<file path="src/rtl/tx_arb_pkg.sv">
// tx_arb_pkg: shared types and helpers for the transmit stream arbiter.
//   arb_state_t : arbiter FSM states (PAD/DROP only reachable when
//                 TX_ARB_LEN_ENFORCE_EN is defined)
//   rr_pick     : round-robin one-hot winner, searching upward from last+1
//   cnt_width   : payload word counter width for a given frame length
package tx_arb_pkg;

    typedef enum logic [1:0] {IDLE, FWD, PAD, DROP} arb_state_t;

    // Widest request vector rr_pick handles; callers zero-extend into it.
    localparam int MAX_SOURCES = 32;
    localparam int IDX_BITS    = $clog2(MAX_SOURCES);

    function automatic int cnt_width(input int words);
        return $clog2(words + 1);
    endfunction

    // First requester at or after last+1, modulo n. Zero when req is empty.
    function automatic logic [MAX_SOURCES-1:0] rr_pick(
        input logic [MAX_SOURCES-1:0] req,
        input int                     n,
        input int                     last
    );
        logic [MAX_SOURCES-1:0] win;
        int                     pos;
        win = '0;
        for (int k = 1; k <= MAX_SOURCES; k++) begin
            pos = last + k;
            if (pos >= n) pos = pos - n;
            if (k <= n && win == '0 && req[pos[IDX_BITS-1:0]])
                win[pos[IDX_BITS-1:0]] = 1'b1;
        end
        return win;
    endfunction

endpackage

</file>
<file path="src/rtl/tx_stream_arbiter_rr.sv">
// rr_arbiter: round-robin pointer and winner selection.
//   clk, rst    : clock, synchronous active-high reset
//   req         : per-source request (tvalid)
//   advance     : winner accepted this cycle; moves last_grant to it
//   grant_next  : one-hot winner for the current req (zero if no request)
module rr_arbiter
    import tx_arb_pkg::*;
#(
    parameter int NUM_SOURCES = 4
) (
    input  logic                   clk,
    input  logic                   rst,
    input  logic [NUM_SOURCES-1:0] req,
    input  logic                   advance,
    output logic [NUM_SOURCES-1:0] grant_next
);

    localparam int IDX_W = $clog2(NUM_SOURCES);

    logic [IDX_W-1:0]       last_grant;
    logic [IDX_W-1:0]       win_idx;
    logic [MAX_SOURCES-1:0] req_wide;
    logic [MAX_SOURCES-1:0] pick;
    logic                   unused_pick_hi;

    always_comb begin
        req_wide   = MAX_SOURCES'(req);
        pick       = rr_pick(req_wide, NUM_SOURCES, int'(last_grant));
        grant_next = pick[NUM_SOURCES-1:0];
        win_idx    = '0;
        for (int i = 0; i < NUM_SOURCES; i++)
            if (pick[i]) win_idx = IDX_W'(i);
    end

    // Bits above NUM_SOURCES are always zero.
    assign unused_pick_hi = |(pick >> NUM_SOURCES);

    // Starts at the top index so source 0 wins the first arbitration.
    always_ff @(posedge clk) begin
        if (rst)
            last_grant <= IDX_W'(NUM_SOURCES - 1);
        else if (advance)
            last_grant <= win_idx;
    end

endmodule

</file>
<file path="src/rtl/tx_stream_arbiter.sv">
// tx_stream_arbiter: packet-level round-robin merge of NUM_SOURCES
// AXI-Stream payload sources into the Ethernet framer payload stream.
// The grant is held for a whole packet so payloads never interleave.
//   clk, rst        : clock, synchronous active-high reset
//   s_axis_*        : source streams, source i at slice i*WORD_BYTES*8
//   m_axis_*        : merged stream to the framer
//   grant           : one-hot current owner, zero when idle
//   busy            : a packet transfer is in progress
// Optional macro TX_ARB_LEN_ENFORCE_EN: every output packet is exactly
// PACKET_PAYLOAD_WORDS words (short packets zero-padded, long ones
// truncated with the excess source words discarded).
module tx_stream_arbiter
    import tx_arb_pkg::*;
#(
    parameter int NUM_SOURCES          = 4,
    parameter int WORD_BYTES           = 1,
    parameter int PACKET_PAYLOAD_WORDS = 64
) (
    input  logic                              clk,
    input  logic                              rst,
    input  logic [NUM_SOURCES*WORD_BYTES*8-1:0] s_axis_tdata,
    input  logic [NUM_SOURCES-1:0]            s_axis_tvalid,
    input  logic [NUM_SOURCES-1:0]            s_axis_tlast,
    output logic [NUM_SOURCES-1:0]            s_axis_tready,
    output logic [WORD_BYTES*8-1:0]           m_axis_tdata,
    output logic                              m_axis_tvalid,
    output logic                              m_axis_tlast,
    input  logic                              m_axis_tready,
    output logic [NUM_SOURCES-1:0]            grant,
    output logic                              busy
);

    localparam int DW = WORD_BYTES * 8;

    arb_state_t             state, state_n;
    logic [NUM_SOURCES-1:0] grant_n;
    logic [NUM_SOURCES-1:0] grant_next;
    logic                   advance;
    logic [DW-1:0]          src_data;
    logic                   src_valid;
    logic                   src_last;

`ifdef TX_ARB_LEN_ENFORCE_EN
    localparam int CNT_W = cnt_width(PACKET_PAYLOAD_WORDS);
    logic [CNT_W-1:0] cnt, cnt_n;
    logic             last_word;
    // cnt holds words already sent, so this is true on word P.
    assign last_word = (cnt == CNT_W'(PACKET_PAYLOAD_WORDS - 1));
`else
    // Frame length only matters when enforcement is compiled in.
    localparam int UNUSED_PAYLOAD_WORDS = PACKET_PAYLOAD_WORDS;
`endif

    rr_arbiter #(.NUM_SOURCES(NUM_SOURCES)) u_rr (
        .clk        (clk),
        .rst        (rst),
        .req        (s_axis_tvalid),
        .advance    (advance),
        .grant_next (grant_next)
    );

    // Owner mux; grant is one-hot or zero, so an OR-reduce selects.
    always_comb begin
        src_data = '0;
        for (int i = 0; i < NUM_SOURCES; i++)
            if (grant[i]) src_data = s_axis_tdata[i*DW +: DW];
    end
    assign src_valid = |(s_axis_tvalid & grant);
    assign src_last  = |(s_axis_tlast & grant);

    assign busy = (state != IDLE);

    always_ff @(posedge clk) begin
        if (rst) begin
            state <= IDLE;
            grant <= '0;
`ifdef TX_ARB_LEN_ENFORCE_EN
            cnt   <= '0;
`endif
        end else begin
            state <= state_n;
            grant <= grant_n;
`ifdef TX_ARB_LEN_ENFORCE_EN
            cnt   <= cnt_n;
`endif
        end
    end

    always_comb begin
        state_n       = state;
        grant_n       = grant;
        advance       = 1'b0;
        m_axis_tdata  = '0;
        m_axis_tvalid = 1'b0;
        m_axis_tlast  = 1'b0;
        s_axis_tready = '0;
`ifdef TX_ARB_LEN_ENFORCE_EN
        cnt_n         = cnt;
`endif
        case (state)
            IDLE: begin
                if (|s_axis_tvalid) begin
                    advance = 1'b1;
                    grant_n = grant_next;
                    state_n = FWD;
`ifdef TX_ARB_LEN_ENFORCE_EN
                    cnt_n   = '0;
`endif
                end
            end
            FWD: begin
                m_axis_tdata  = src_data;
                m_axis_tvalid = src_valid;
                s_axis_tready = grant & {NUM_SOURCES{m_axis_tready}};
`ifdef TX_ARB_LEN_ENFORCE_EN
                // Output tlast is owned by the counter, not the source.
                m_axis_tlast = last_word;
                if (src_valid && m_axis_tready) begin
                    cnt_n = cnt + 1'b1;
                    if (last_word) begin
                        if (src_last) begin
                            state_n = IDLE;
                            grant_n = '0;
                        end else begin
                            state_n = DROP;
                        end
                    end else if (src_last) begin
                        state_n = PAD;
                    end
                end
`else
                m_axis_tlast = src_last;
                if (src_valid && m_axis_tready && src_last) begin
                    state_n = IDLE;
                    grant_n = '0;
                end
`endif
            end
`ifdef TX_ARB_LEN_ENFORCE_EN
            PAD: begin
                m_axis_tvalid = 1'b1;
                m_axis_tlast  = last_word;
                if (m_axis_tready) begin
                    cnt_n = cnt + 1'b1;
                    if (last_word) begin
                        state_n = IDLE;
                        grant_n = '0;
                    end
                end
            end
            DROP: begin
                // Swallow the remainder of an over-long packet.
                s_axis_tready = grant;
                if (src_valid && src_last) begin
                    state_n = IDLE;
                    grant_n = '0;
                end
            end
`endif
            default: begin
                state_n = IDLE;
                grant_n = '0;
            end
        endcase
    end

endmodule

</file>
<file path="config.mk">
export PLATFORM = asap7
export DESIGN_NAME = tx_stream_arbiter
export DESIGN_NICKNAME = d
export VERILOG_FILES = /design/src/rtl/tx_arb_pkg.sv /design/src/rtl/tx_stream_arbiter_rr.sv /design/src/rtl/tx_stream_arbiter.sv
export SDC_FILE = /design/constraint.sdc
export NUM_CORES = 1
export LEC_CHECK = 0
export ABC_CLOCK_PERIOD_IN_PS = 180
export BUFFER_PORTS_ARGS = -buffer_cell BUFx2_ASAP7_75t_R
export CORE_UTILIZATION = 43
export CORNER = BC
export DETAILED_ROUTE_END_ITERATION = 10
export PLACE_DENSITY = 0.86
export SLEW_MARGIN = 20
export SYNTH_ARGS = -nofsm -noshare
export SYNTH_HDL_FRONTEND = slang
export SYNTH_SLANG_ARGS = --single-unit
</file>
<file path="constraint.sdc">
# times in ps, capacitances in fF
create_clock -name clk -period 180 [get_ports clk]
set_input_delay 18 -clock clk [delete_from_list [all_inputs] [get_ports clk]]
set_output_delay 18 -clock clk [all_outputs]
set_load 0.5 [all_outputs]
</file>
==> results of run 1 <==
## state kept, by name, indices dropped and copies added, names as in the netlist
| register | flops |
|---|---|
| grant | 4 |
| u_rr.last_grant | 2 |
| state | 1 |
## what timing repair did
item / 4_1_cts / 5_1_grt
endpoints found under the setup margin: 8 / 8
pin swaps: 0 / 0
gates resized for setup: 3 / 1
setup buffers: 0 / 3
## through the flow
| step | hold slack (ps) | area [sq um] | worst slack (ps) | power [W] |
|---|---|---|---|---|
| 6_report | 20.1 | 16.9 | 4.14 | 0.000220 |
| 5_1_grt | 19.7 | 16.9 | 0.492 | 0.000226 |
| 4_1_cts | 19.1 | 16.6 | 0.415 | 0.000217 |
| 3_5_place_dp | 48.8 | 16.3 | 14.5 | 0.000167 |
| 3_3_place_gp | 48.6 | 16.3 | 18.7 | 0.000165 |
| 2_1_floorplan | 30.0 | 11.6 | 39.7 | 0.000136 |
## cell type report
cell class | instances | area share, %
Tap cell | 36 | 6.21
Sequential cell | 7 | 12.2
Inverter | 8 | 2.84
Timing Repair Buffer | 66 | 28.9
Multi-Input combinational cell | 74 | 48.2
Clock buffer | 4 | 1.72
## cell usage after synthesis
library cell  instances  area share, %
AO221x1              10             13
NAND2x2               1            1.3
OR3x1                 1           0.75
OR3x2                 1           0.88
AO21x1                4            3.0
BUFx4f                1            1.0
AND3x1                5            3.8
BUFx3                 3            2.3
AOI22x1               4            5.0
DFFHQNx1              7             18
AND2x2                6            4.5
AO32x1               12             12
AND4x1                1           0.88
INVx2                 1           0.50
OAI21x1               2            2.0
BUFx6f                2            2.5
AOI21x1               4            4.0
OR4x2                 1            1.0
INVx3                 3            1.9
AND5x1                1            1.0
NAND2x1               3            2.3
OA211x2               2            2.0
BUFx2                 1           0.63
BUFx12f               1            2.3
INVx1                 4            1.5
AND2x4                1            1.3
NOR2x1                5            3.8
OR2x2                 9            6.8
AO21x2                1           0.88
## critical path, delay by kind of cell (launching register included)
kind	cells	cell delay [ps]
buf+inv	2	26
simple gates	1	20
compound gates	2	42
flops	1	41
## layout by cell type (no fill, tap or decap), types with 3 or more instances in the layout
master,Yosys,routed
AND2x2,6,5
AND3x1,5,5
AO21x1,4,4
AO221x1,10,10
AO32x1,12,12
AOI21x1,4,4
AOI22x1,4,4
BUFx2,1,65
BUFx3,3,5
DFFHQNx1,7,6
INVx1,4,3
INVx3,3,4
NAND2x1,3,3
NOR2x1,5,5
OR2x2,9,9
## power breakdown
part	total, W	internal [W]	switching (W)
Clock	0.0000505	0.0000292	0.0000213
Combinational	0.0000965	0.0000552	0.0000413
Sequential	0.0000725	0.0000646	0.00000789
Total	0.000220	0.000149	0.0000705
## logic make-up after synthesis
group | after synthesis
compound gates | 39
buf+inv | 16
flops | 7
simple gates | 35
## final timing paths
path,cells past startpoint,end,slack (ps),startpoint
worst max-delay path,5,m_axis_tdata[0],4,grant[0]
worst min register to register,2,grant[1],64,grant[1]
worst min-delay path,3,grant[3],20,rst
worst max register to register,5,u_rr.last_grant[1],30,state[0]
## metal layers
metal / global-route usage [%] / share of wire (%) / vias to the layer above
M7: 0 / 0 / -
M6: 0 / 0 / 0
M5: 4.44 / 10 / 0
M4: 3.28 / 12 / 35
M3: 16.0 / 46 / 96
M2: 14.9 / 31 / 654
M1: - / - / 501
==> summary by stage, run 1 <==
Status
The flow ran to the end, and the final reports show no timing, DRC or antenna violations.

Global routing
The wire length of the first global-routing pass is 527 um. The largest net degree at the start of global routing is 13. The number of global-route vias before repair is about 1300. The all-layer global routing usage is 7.90%. The total congestion overflow is 0.

Final layout
For this run, the post-layout net count is 203. The area taken by flip-flops and latches is between 2 and 2.5 sq um. Cells with a size suffix above 1 make up 61.6% of the layout.

Compared with the post-synthesis result, the final layout area differs by 45.9%. The repair_antennas step left the layout with diodes totalling 0. The non-filler instance count after layout is 195. The area occupied by multi-input gates is 8.15 sq um. For this run, the share of the core covered by cells in the final layout is 67.8%. Counting the fill cells in the layout gives 139.

Floorplanning
Measured along the x axis, the die boundary spans 7.19 um. The number of placed I/O pins is 62. The die height is 7.19 um.

The die covers between 50 and 60 sq um. The floorplan has 18 rows. The region available for standard cell placement spans 24.9 sq um.

Once the floorplan was initialized, standard cells occupied 46.5% of the core.

Route
The routed via count is ~1300. The number of antenna-violating nets in the routed design is 0. For this run, the detailed router's first-pass iteration total came to 4. After detailed routing, the average wire length per cell comes to 1.77 um.

After detailed routing, the wire length on M2 is 107 um. The routed length on M3 is ~160 um. In this run, the number of DRC markers left after iteration 0 of detailed routing was 44.

The number of vias per cell is approximately 6.6. In the routed design, unresolved DRC markers number 0. The detailed-routed wire length on M4 is 42 um. For this block, the routed nets add up to 345 um of wire.

STA
Setup repair after global routing left no endpoint under its margin. The final-report setup violation count is 0. The worst path needs 176 ps of the cycle, external delays included.

The slew at the pin closest to its max-slew limit is ~60 ps. The worst relative slew slack is 81.2%. The number of endpoints with negative hold slack in the final report is 0. Based on the critical path, the design can be clocked at up to 5.69 GHz. The final worst clock skew is 1.07 ps. The total negative setup slack is 0 ps.

The post-route clock period utilization is 97.7%. The final count of pins violating max slew came to 0.

Power and ir drop
The power per unit of standard cell area is 13000 nW/um^2. The worst vdd rail ir drop is 4.35 mV. The leakage power of the design is 10.8 nW.

Yosys
The flip-flop and latch count after synthesis is 7. Of the total synthesized cell area, the portion taken by AND, OR, NAND and NOR gates is between 20 and 30%. The number of distinct library cells after synthesis is 29. The number of warnings issued by yosys is 1.

The count of mapped cells out of synthesis is between 90 and 100. After synthesis, the largest family of logic cells by area is compound AO/OA/AOI/OAI gates. The post-synth design cell area is 11.6 sq um. Averaged over all synthesized cells, the footprint is about 0.12 sq um. The xor-xnor portion of the synthesized cell area is 0%. The synthesized netlist devotes 41.6% of its cell area to compound gates. The number of nets in the synthesized netlist is 140. The sequential area share after synthesis is between 10% and 20%. The area share of fa/ha/maj cells after synthesis is 0%.

Clocking
The clock edge transition at the registers on the reported setup and hold paths is 11 ps. Counting along the longest clock path gives a buffer depth of 2. TritonCTS built the clock tree.

The maximum level of the CTS H-tree is 1. The clock latency reported for the late side of the worst-skew pair is about 27 ps. The cts-stage hold buffer count is 0. The count of clock tree sinks is 7. The total CTS buffers is 3.

CTS placed an instance of BUFx2 at the clock tree root.

Place
Once placement completed, the tool counted placed cells totaling 188. In this run the tool buffered the top-level ports with 61 buffer cells. The routability congestion estimate from global placement is around 0.49. After legalization and detailed placement, the total HPWL measured slightly below 300 um.

Worst setup path
The type of the setup path with the least slack is flip-flop to output port. Walking the worst path, the cells encountered are INVx3, AND2x4, AO221x1, AO32x1, BUFx2. STA classifies the critical path endpoint as an output port. The worst setup path is launched from a flip-flop.

The arrival time of data at the critical path endpoint is 158 ps. At the worst endpoint, the required time is 162 ps. The highest cell delay on the worst timing path is 41 ps. For this design, the slowest cell found on the critical path is DFFHQNx1. In this run the worst path has a maximum fanout of 8.

Min path
The worst hold path class is input pin to flip-flop.

Job
The tool flagged a number of max-cap violations equal to 0.
Power figures use the tool's default switching activity.
==> inputs of run 2 (changes only) <==
--- a/config.mk
+++ b/config.mk
@@ -5,12 +5,12 @@
 export SDC_FILE = /design/constraint.sdc
 export NUM_CORES = 1
 export LEC_CHECK = 0
-export ABC_CLOCK_PERIOD_IN_PS = 180
+export ABC_CLOCK_PERIOD_IN_PS = 190
 export BUFFER_PORTS_ARGS = -buffer_cell BUFx2_ASAP7_75t_R
 export CORE_UTILIZATION = 43
 export CORNER = BC
 export DETAILED_ROUTE_END_ITERATION = 10
-export PLACE_DENSITY = 0.86
+export PLACE_DENSITY = 0.81
 export SLEW_MARGIN = 20
 export SYNTH_ARGS = -nofsm -noshare
 export SYNTH_HDL_FRONTEND = slang
==> constraint.sdc (replaced) <==
# times in ps, capacitances in fF
create_clock -name clk -period 190 [get_ports clk]
set_input_delay 19 -clock clk [delete_from_list [all_inputs] [get_ports clk]]
set_output_delay 19 -clock clk [all_outputs]
set_load 0.5 [all_outputs]
==> run 2 against run 1 <==
Sequential share of layout area is 0.25 points higher. Sequential cell count unchanged. Count of clock-buffer cells in the layout stayed put. Power fell by 6.4%. Hold slack improved by 0.75 ps. Sequential power down 5.0%. First-iteration DRC count is 23% higher. Via count down 0.70%. Register-to-register slack better by 12 ps. Final cell count is 1.5% lower. Critical path type unchanged.
==> summary by stage, run 2 (same netlist as run 1, synthesis figures left out) <==
Global routing
Global routing consumed, over all layers together, under 10% of the routing resources. The wire length of the first global-routing pass is approximately 530 um. The number of global-route vias before repair is roughly 1300. The total congestion overflow is 0. The largest net degree at the start of global routing is 13.

Final layout
Of the cells placed in the final design, the portion with a size suffix greater than 1 is 60.9%. Ranked by flip-flop count, first place goes to grant. The register with the most flip-flops in the layout has 4 of them.

The number of fill cells is 145. The area occupied by multi-input gates is a little over 8 sq um. The design area is 16.6 sq um. The largest registers in the layout are grant x4, u_rr.last_grant x2, state x1. Across the whole layout, storage elements account for approximately 2 sq um.

In the layout the commonest cells are BUFx2, AO32x1, AO221x1. The utilization after layout is 66.5%. The antenna diode count is 0. Leaving out fill and tap cells, the most frequent cell in the layout is BUFx2. The area growth from synthesis to layout is 43.0%. The final layout contains 200 nets.

Floorplanning
From bottom edge to top edge, the die measures 7.19 um. Once the floorplan was initialized, standard cells occupied a little under half of the core. The total core area is 24.9 sq um.

The full die area is 51.7 sq um. After floorplanning, the core was divided into 18 placement rows. The number of placed I/O pins is 62. The floorplan step set the die width to about 7.2 um.

Clocking
The count of clock tree sinks is 7. For the worst-skew pair, the clock arrives at the later sink with an insertion delay of 27 ps. For this design, the CTS-stage hold fixing added 0 buffers. Once the clock tree was built, the setup fixing pass inserted 0 buffers. Clock-pin slew was measured on the worst setup and hold paths at approximately 11 ps. The number of buffers between clock root and the deepest sink is 2.

The buffer type at the clock tree root is BUFx2. The total CTS buffers is 3. The post-cts sizing count is 0. The maximum level of the CTS H-tree is 1.

TritonCTS built the clock tree.

Worst setup path
The largest fanout on the critical path is 8. Tracing the worst setup path back leads to its startpoint at state[0]. The type of the setup path with the least slack is flip-flop to output port. For the worst flop-to-flop path, the logic depth is 4. For the worst setup path, the data required time is around 170 ps. The arrival time of data at the critical path endpoint is around 160 ps. The slack of the worst reg-to-reg path is 42 ps. STA classifies the critical path startpoint as a flip-flop.

The end of the worst register-to-register path is grant[2]. STA classifies the critical path endpoint as an output port. The worst register-to-register path begins at grant[1].

In this run the worst setup path terminates at m_axis_tdata[6].

Job
The tool flagged a number of max-cap violations equal to 0.

Power and ir drop
For this design the static power due to leakage is 10.5 nW. Dividing total power by cell area gives a power density of 12400 nW/um^2. The worst vdd rail ir drop is 4.75 mV. Overall power consumption after layout is estimated at 0.000206 W.

Min path
The source of the worst hold timing path is rst. The worst hold path class is input pin to flip-flop.

Route
In this run the remaining antenna-violating nets after routing total 0. After detailed routing, the number of vias per cell comes to 6.65. For this run, the detailed router's first-pass iteration total came to 4.

For this block, the routed nets add up to 341 um of wire. The routed via count is 1277. The detailed router finished its first iteration with 54 violations.

The DRC violations left is 0. The average routed wire per standard cell is 1.78 um.

Place
The wire-length estimate of the detail-placed layout is 289 um. In this run the cell area measured after placement is 16.3 sq um. The routability congestion estimate from global placement is 0.488.

The count of input and output buffers is 61.

STA
Dividing the final minimum period by the clock period gives 95.9%. In this run the tightest slew margin relative to its limit is 81.3%. The worst-case hold slack is 20.8 ps.

Adding up every negative setup slack in the final design gives 0 ps. Between clock sinks in the finished design, the worst skew comes to ~1.3 ps. The slew at the pin closest to its max-slew limit is 60.0 ps. Setup violations remaining at the end of the flow were counted as 0.

The worst path in the final design needs a cycle of between 150 and 200 ps, including I/O delays and setup. The number of endpoints with negative hold slack in the final report came to 0. Based on the critical path, the design can be clocked at up to 5.49 GHz. The final count of pins violating max slew is 0. Setup repair after global routing left no endpoint under its margin.

Status
The run finished with clean final reports.
==> run 2: worst min-delay path by stage <==
stage	to	cells after the start	slack, ps
floorplan	grant[3]	2	31
global placement	grant[3]	3	50
detailed placement	grant[1]	3	50
CTS	grant[1]	3	20
global route	grant[1]	3	21
finish	grant[3]	3	21
==> run 2: cell type report <==
cell class                      count  area share, %
Inverter                            8           2.81
Multi-Input combinational cell     74           48.8
Tap cell                           36           6.33
Sequential cell                     7           12.4
Timing Repair Buffer               63           27.9
Clock buffer                        4           1.76
==> run 2: per-layer routing <==
metal | wire (um) | vias to the layer above | part of all wire (%) | track usage, %
M1 | - | 495 | - | -
M7 | 0 | - | 0 | 0
M5 | 31 | 0 | 9.1 | 3.69
M3 | 162 | 124 | 48 | 16.9
M4 | 42 | 45 | 12 | 2.87
M6 | 0 | 0 | 0 | 0
M2 | 104 | 613 | 30 | 15.0
==> run 2: per-stage QoR <==
step           std cells  worst slack, ps
2_1_floorplan         97             49.7
3_3_place_gp         188             27.9
3_5_place_dp         188             25.4
4_1_cts              192             2.42
5_1_grt              192             3.53
6_report             192             7.85
==> run 2: critical path: stages, from the launching register on <==
cell and delay, ps:
DFFHQNx2 55, INVx3 14, AND2x2 25, AO32x1 25, BUFx2 13
==> run 2: power by group <==
part / switching [W] / leakage [nW] / internal [W]
clock: 0.0000210 / 0.174 / 0.0000277
combinational: 0.0000380 / 9.25 / 0.0000500
sequential: 0.00000770 / 1.12 / 0.0000612
==> inputs of run 3 (changes only) <==
--- a/config.mk
+++ b/config.mk
@@ -5,12 +5,12 @@
 export SDC_FILE = /design/constraint.sdc
 export NUM_CORES = 1
 export LEC_CHECK = 0
+export ABC_AREA = 1
 export ABC_CLOCK_PERIOD_IN_PS = 190
-export BUFFER_PORTS_ARGS = -buffer_cell BUFx2_ASAP7_75t_R
-export CORE_UTILIZATION = 43
+export CORE_UTILIZATION = 45
 export CORNER = BC
 export DETAILED_ROUTE_END_ITERATION = 10
-export PLACE_DENSITY = 0.81
+export DONT_BUFFER_PORTS = 1
 export SLEW_MARGIN = 20
 export SYNTH_ARGS = -nofsm -noshare
 export SYNTH_HDL_FRONTEND = slang
==> run 3 against run 2 <==
The flow now finishes with violations (negative hold slack, negative setup slack). Sequential share of layout area fell by 3.2 points. Combinational power rose to 11 times the previous value. Clock skew increased by 0.066 ps. Sequential power rose by 49%.
==> summary by stage, run 3 <==
Power and ir drop
Summed over all nets, the switching power comes to 0.000526 W. Net switching is 48.7% of the power. The leakage power of the design is 15.1 nW.

Per report_power, the clock group accounts for 4.6% of the total. Across the VDD grid, the largest voltage drop is 9.48 mV. The proportion of power drawn by combinational gates is 85.8%.

The sequential cell fraction of total power is under 10%. The power per unit of standard cell area is 48500 nW/um^2. Summing internal, switching and leakage power gives 0.00108 W. Internal power comes to 0.000554 W.

Final layout
The net count reported at finish is 237. 0 antenna diodes ended up in the layout. The filler cells instantiated in the layout total 214. The library cell used most frequently in the layout, excluding fill and tap cells, is BUFx3. The area taken by flip-flops and latches is ~2 sq um.

The largest registers in the layout are grant x4, u_rr.last_grant x2, state x1. The fraction of layout cells with a size suffix above 1 is slightly below 50%. The area growth from synthesis to layout is 28.0%.

The non-filler instance count after layout is 237. In the layout the commonest cells are BUFx3, OA21x2, INVx1. In the final layout, the multi-input gates occupy 14.1 sq um. The register with the most flip-flops in the final layout is grant. The flip-flop count of the largest register, all copies and words added is 4.

Worst setup path
The type of the setup path with the least slack is flip-flop to flip-flop. The worst setup path startpoint is u_rr.last_grant[0]. The data required time at the worst endpoint is around 210 ps.

The worst-case reg-to-reg path depth is 14. The worst setup path is launched from a flip-flop. The startpoint of the most critical register-to-register path is u_rr.last_grant[0]. The end of the worst register-to-register path is grant[0]. STA classifies the critical path endpoint as a flip-flop. The termination of the worst setup path is grant[0]. The arrival time of data at the critical path endpoint is between 200 and 300 ps. The slack of the worst reg-to-reg path is -52 ps. In this run the worst path has a maximum fanout of 5.

Yosys
Ranked by total cell area, the synthesized netlist is headed by OA21x2, DFFHQNx1, OAI21x1. The number of nets in the synthesized netlist is about 200. Sorting the synthesized cells by how often they occur yields OA21x2, INVx1, NAND2x1. After synthesis, the share of flip-flops with an asynchronous set or reset is 0%. The mean cell area of the mapped netlist is 0.110 sq um.

The post-synth design cell area is between 15 and 20 sq um. For this run, the leading register cell type out of synthesis is DFFHQNx1. The number of different library cells used by synthesis comes to 23. The share of Yosys cell area claimed by the top area cell type is between 15 and 20%.

The count of mapped cells out of synthesis is 159. The number of warnings issued by yosys is 1. The sequential area share after synthesis is 11.7%. OA21x2 takes more of the synthesized area than any other cell. In this run, synthesis produced a sequential element count of 7. Among all cell types in the netlist, the one instantiated most often is OA21x2.

STA
The slew at the pin closest to its max-slew limit is between 30 and 40 ps. The final worst clock skew is 1.37 ps. Timing would allow up to 4.13 GHz. The final-report setup violation count is 6. Of the available clock period, the critical path in the final layout requires 127%. The final count of pins violating max slew is 0. In this run the tightest slew margin relative to its limit is 89.8%. The worst-case hold slack is -16.3 ps. Setup repair after global routing could not meet its margin everywhere. In the post-route analysis, the smallest setup slack over all paths is -52.2 ps. Counting I/O delays and the setup requirement, the final critical path takes about 240 ps.

The number of endpoints with negative hold slack in the final report is 5.

Clocking
The total CTS buffers is 3. The count of clock tree sinks is 7. The buffer type at the clock tree root is BUFx2. Buffers inserted to repair hold after CTS numbered 1. After clock tree synthesis, the clock-pin slew on the worst setup and hold paths is 12 ps. TritonCTS built the clock tree.

CTS built an H-tree with a depth of 1. The clock reaches the later pin of the worst-skew pair after between 20 and 30 ps. The clock passes through at most 2 buffers.

Route
The routed layout has 1550 vias. The average routed wire per standard cell is 1.75 um. The detailed-routing iteration count for the pre-antenna-repair pass is 4. The number of antenna-violating nets in the routed design is 0. Dividing the detail-routed via count by the number of cells gives roughly 6.5. In the routed design, unresolved DRC markers number 0. The DRC marker count from the first detailed-route iteration is 35. The post-detailed-routing wire length is 415 um.

Floorplanning
Measured along the y axis, the die boundary spans 8.22 um. The full die area is 67.6 sq um. In this run the core area contains 22 standard-cell rows. The width of the die is slightly above 8 um. The number of placed I/O pins is 62. The starting density of the core is 47.6%.

The floorplan step defined a core boundary enclosing approximately 37 sq um.

Status
The flow ran to the end, but the final reports show violations. The checks that failed: negative hold slack, negative setup slack.

Min path
The min-delay analysis places its worst path in the category input pin to flip-flop. The source of the worst hold timing path is rst.

Place
The count of placed standard cells including taps is 228. The routability congestion estimate from global placement is 0.540. The post-DP HPWL is 365 um. The count of buffers added on input and output ports is 0.

Global routing
The first global-routing pass estimated 670 um of wire. Summed over all layers, the global routing overflow is 0. The all-layer global routing usage is 7.66%. The number of global-route vias before repair is 1497.

The largest net degree at the start of global routing is 15.

Job
Max-cap violations in this run came to 0.
run 3: repair_timing:
| item | CTS | global route |
|---|---|---|
| setup buffers | 3 | 0 |
| setup endpoints to repair | 14 | 14 |
| gates resized for setup | 7 | 2 |
| hold endpoints to repair | 5 | 5 |
| pin swaps | 15 | 5 |
| cloned | 1 | 0 |
run 3: area by class of cell:
cell class,instances,share of cell area (%)
Multi-Input combinational cell,122,63.0
Timing Repair Buffer,40,16.4
Tap cell,44,5.76
Inverter,20,4.32
Sequential cell,7,9.16
Clock buffer,4,1.31
run 3: power by group through the flow:
stage          sequential (W)  clock (W)  combinational, W
3_5_place_dp         0.000103          0          0.000880
3_3_place_gp         0.000103          0          0.000870
5_1_grt              0.000104  0.0000520          0.000966
6_report             0.000103  0.0000502          0.000927
2_1_floorplan        0.000100          0          0.000693
4_1_cts              0.000103  0.0000501          0.000926
run 3: routing by layer:
metal | up-vias | global-route usage [%] | routed length [um]
M3 | 131 | 14.3 | 181
M1 | 614 | - | -
M6 | 0 | 0 | 0
M7 | - | 0 | 0
M2 | 758 | 16.4 | 143
M5 | 2 | 4.77 | 48
M4 | 45 | 2.33 | 41
run 3: how the worst min path moves through the flow:
| stage | endpoint | cells after the start |
|---|---|---|
| after detailed placement | grant[1] | 1 |
| after global routing | grant[1] | 1 |
| final | grant[1] | 1 |
| after floorplan | grant[0] | 2 |
| after CTS | grant[1] | 1 |
| after global placement | grant[1] | 1 |
run 3: cell families after synthesis:
group           after synthesis  synth area share (%)
compound gates               64                  42.7
buf+inv                      30                  10.5
flops                         7                  11.7
simple gates                 58                  35.1
run 3: stage by stage:
step                      util (%)  TNS (ps)  hold WS (ps)  worst slack (ps)  instance area, sq um
after floorplan                  -      -320          33.6             -55.8                  17.5
after global placement        57.6      -308          14.5             -54.3                  21.1
after detailed placement      57.6      -331          14.6             -57.9                  21.1
after CTS                     60.8      -313         -16.4             -53.9                  22.2
after global routing          61.0      -361         -17.2             -62.2                  22.3
final                         61.0      -302         -16.3             -52.2                  22.3
run 3: worst max-delay path, cell delays in order (launching register included):
cell	delay (ps)
DFFHQNx1	41
BUFx3	22
NOR2x1	12
OAI21x1	9
NAND2x1	14
NAND2x2	12
OAI21x1	17
NOR2x2	18
NAND2x1	18
NOR2x1	14
AOI21x1	15
NAND2x1	10
NOR3x1	11
OAI21x1	9
AOI21x1	9
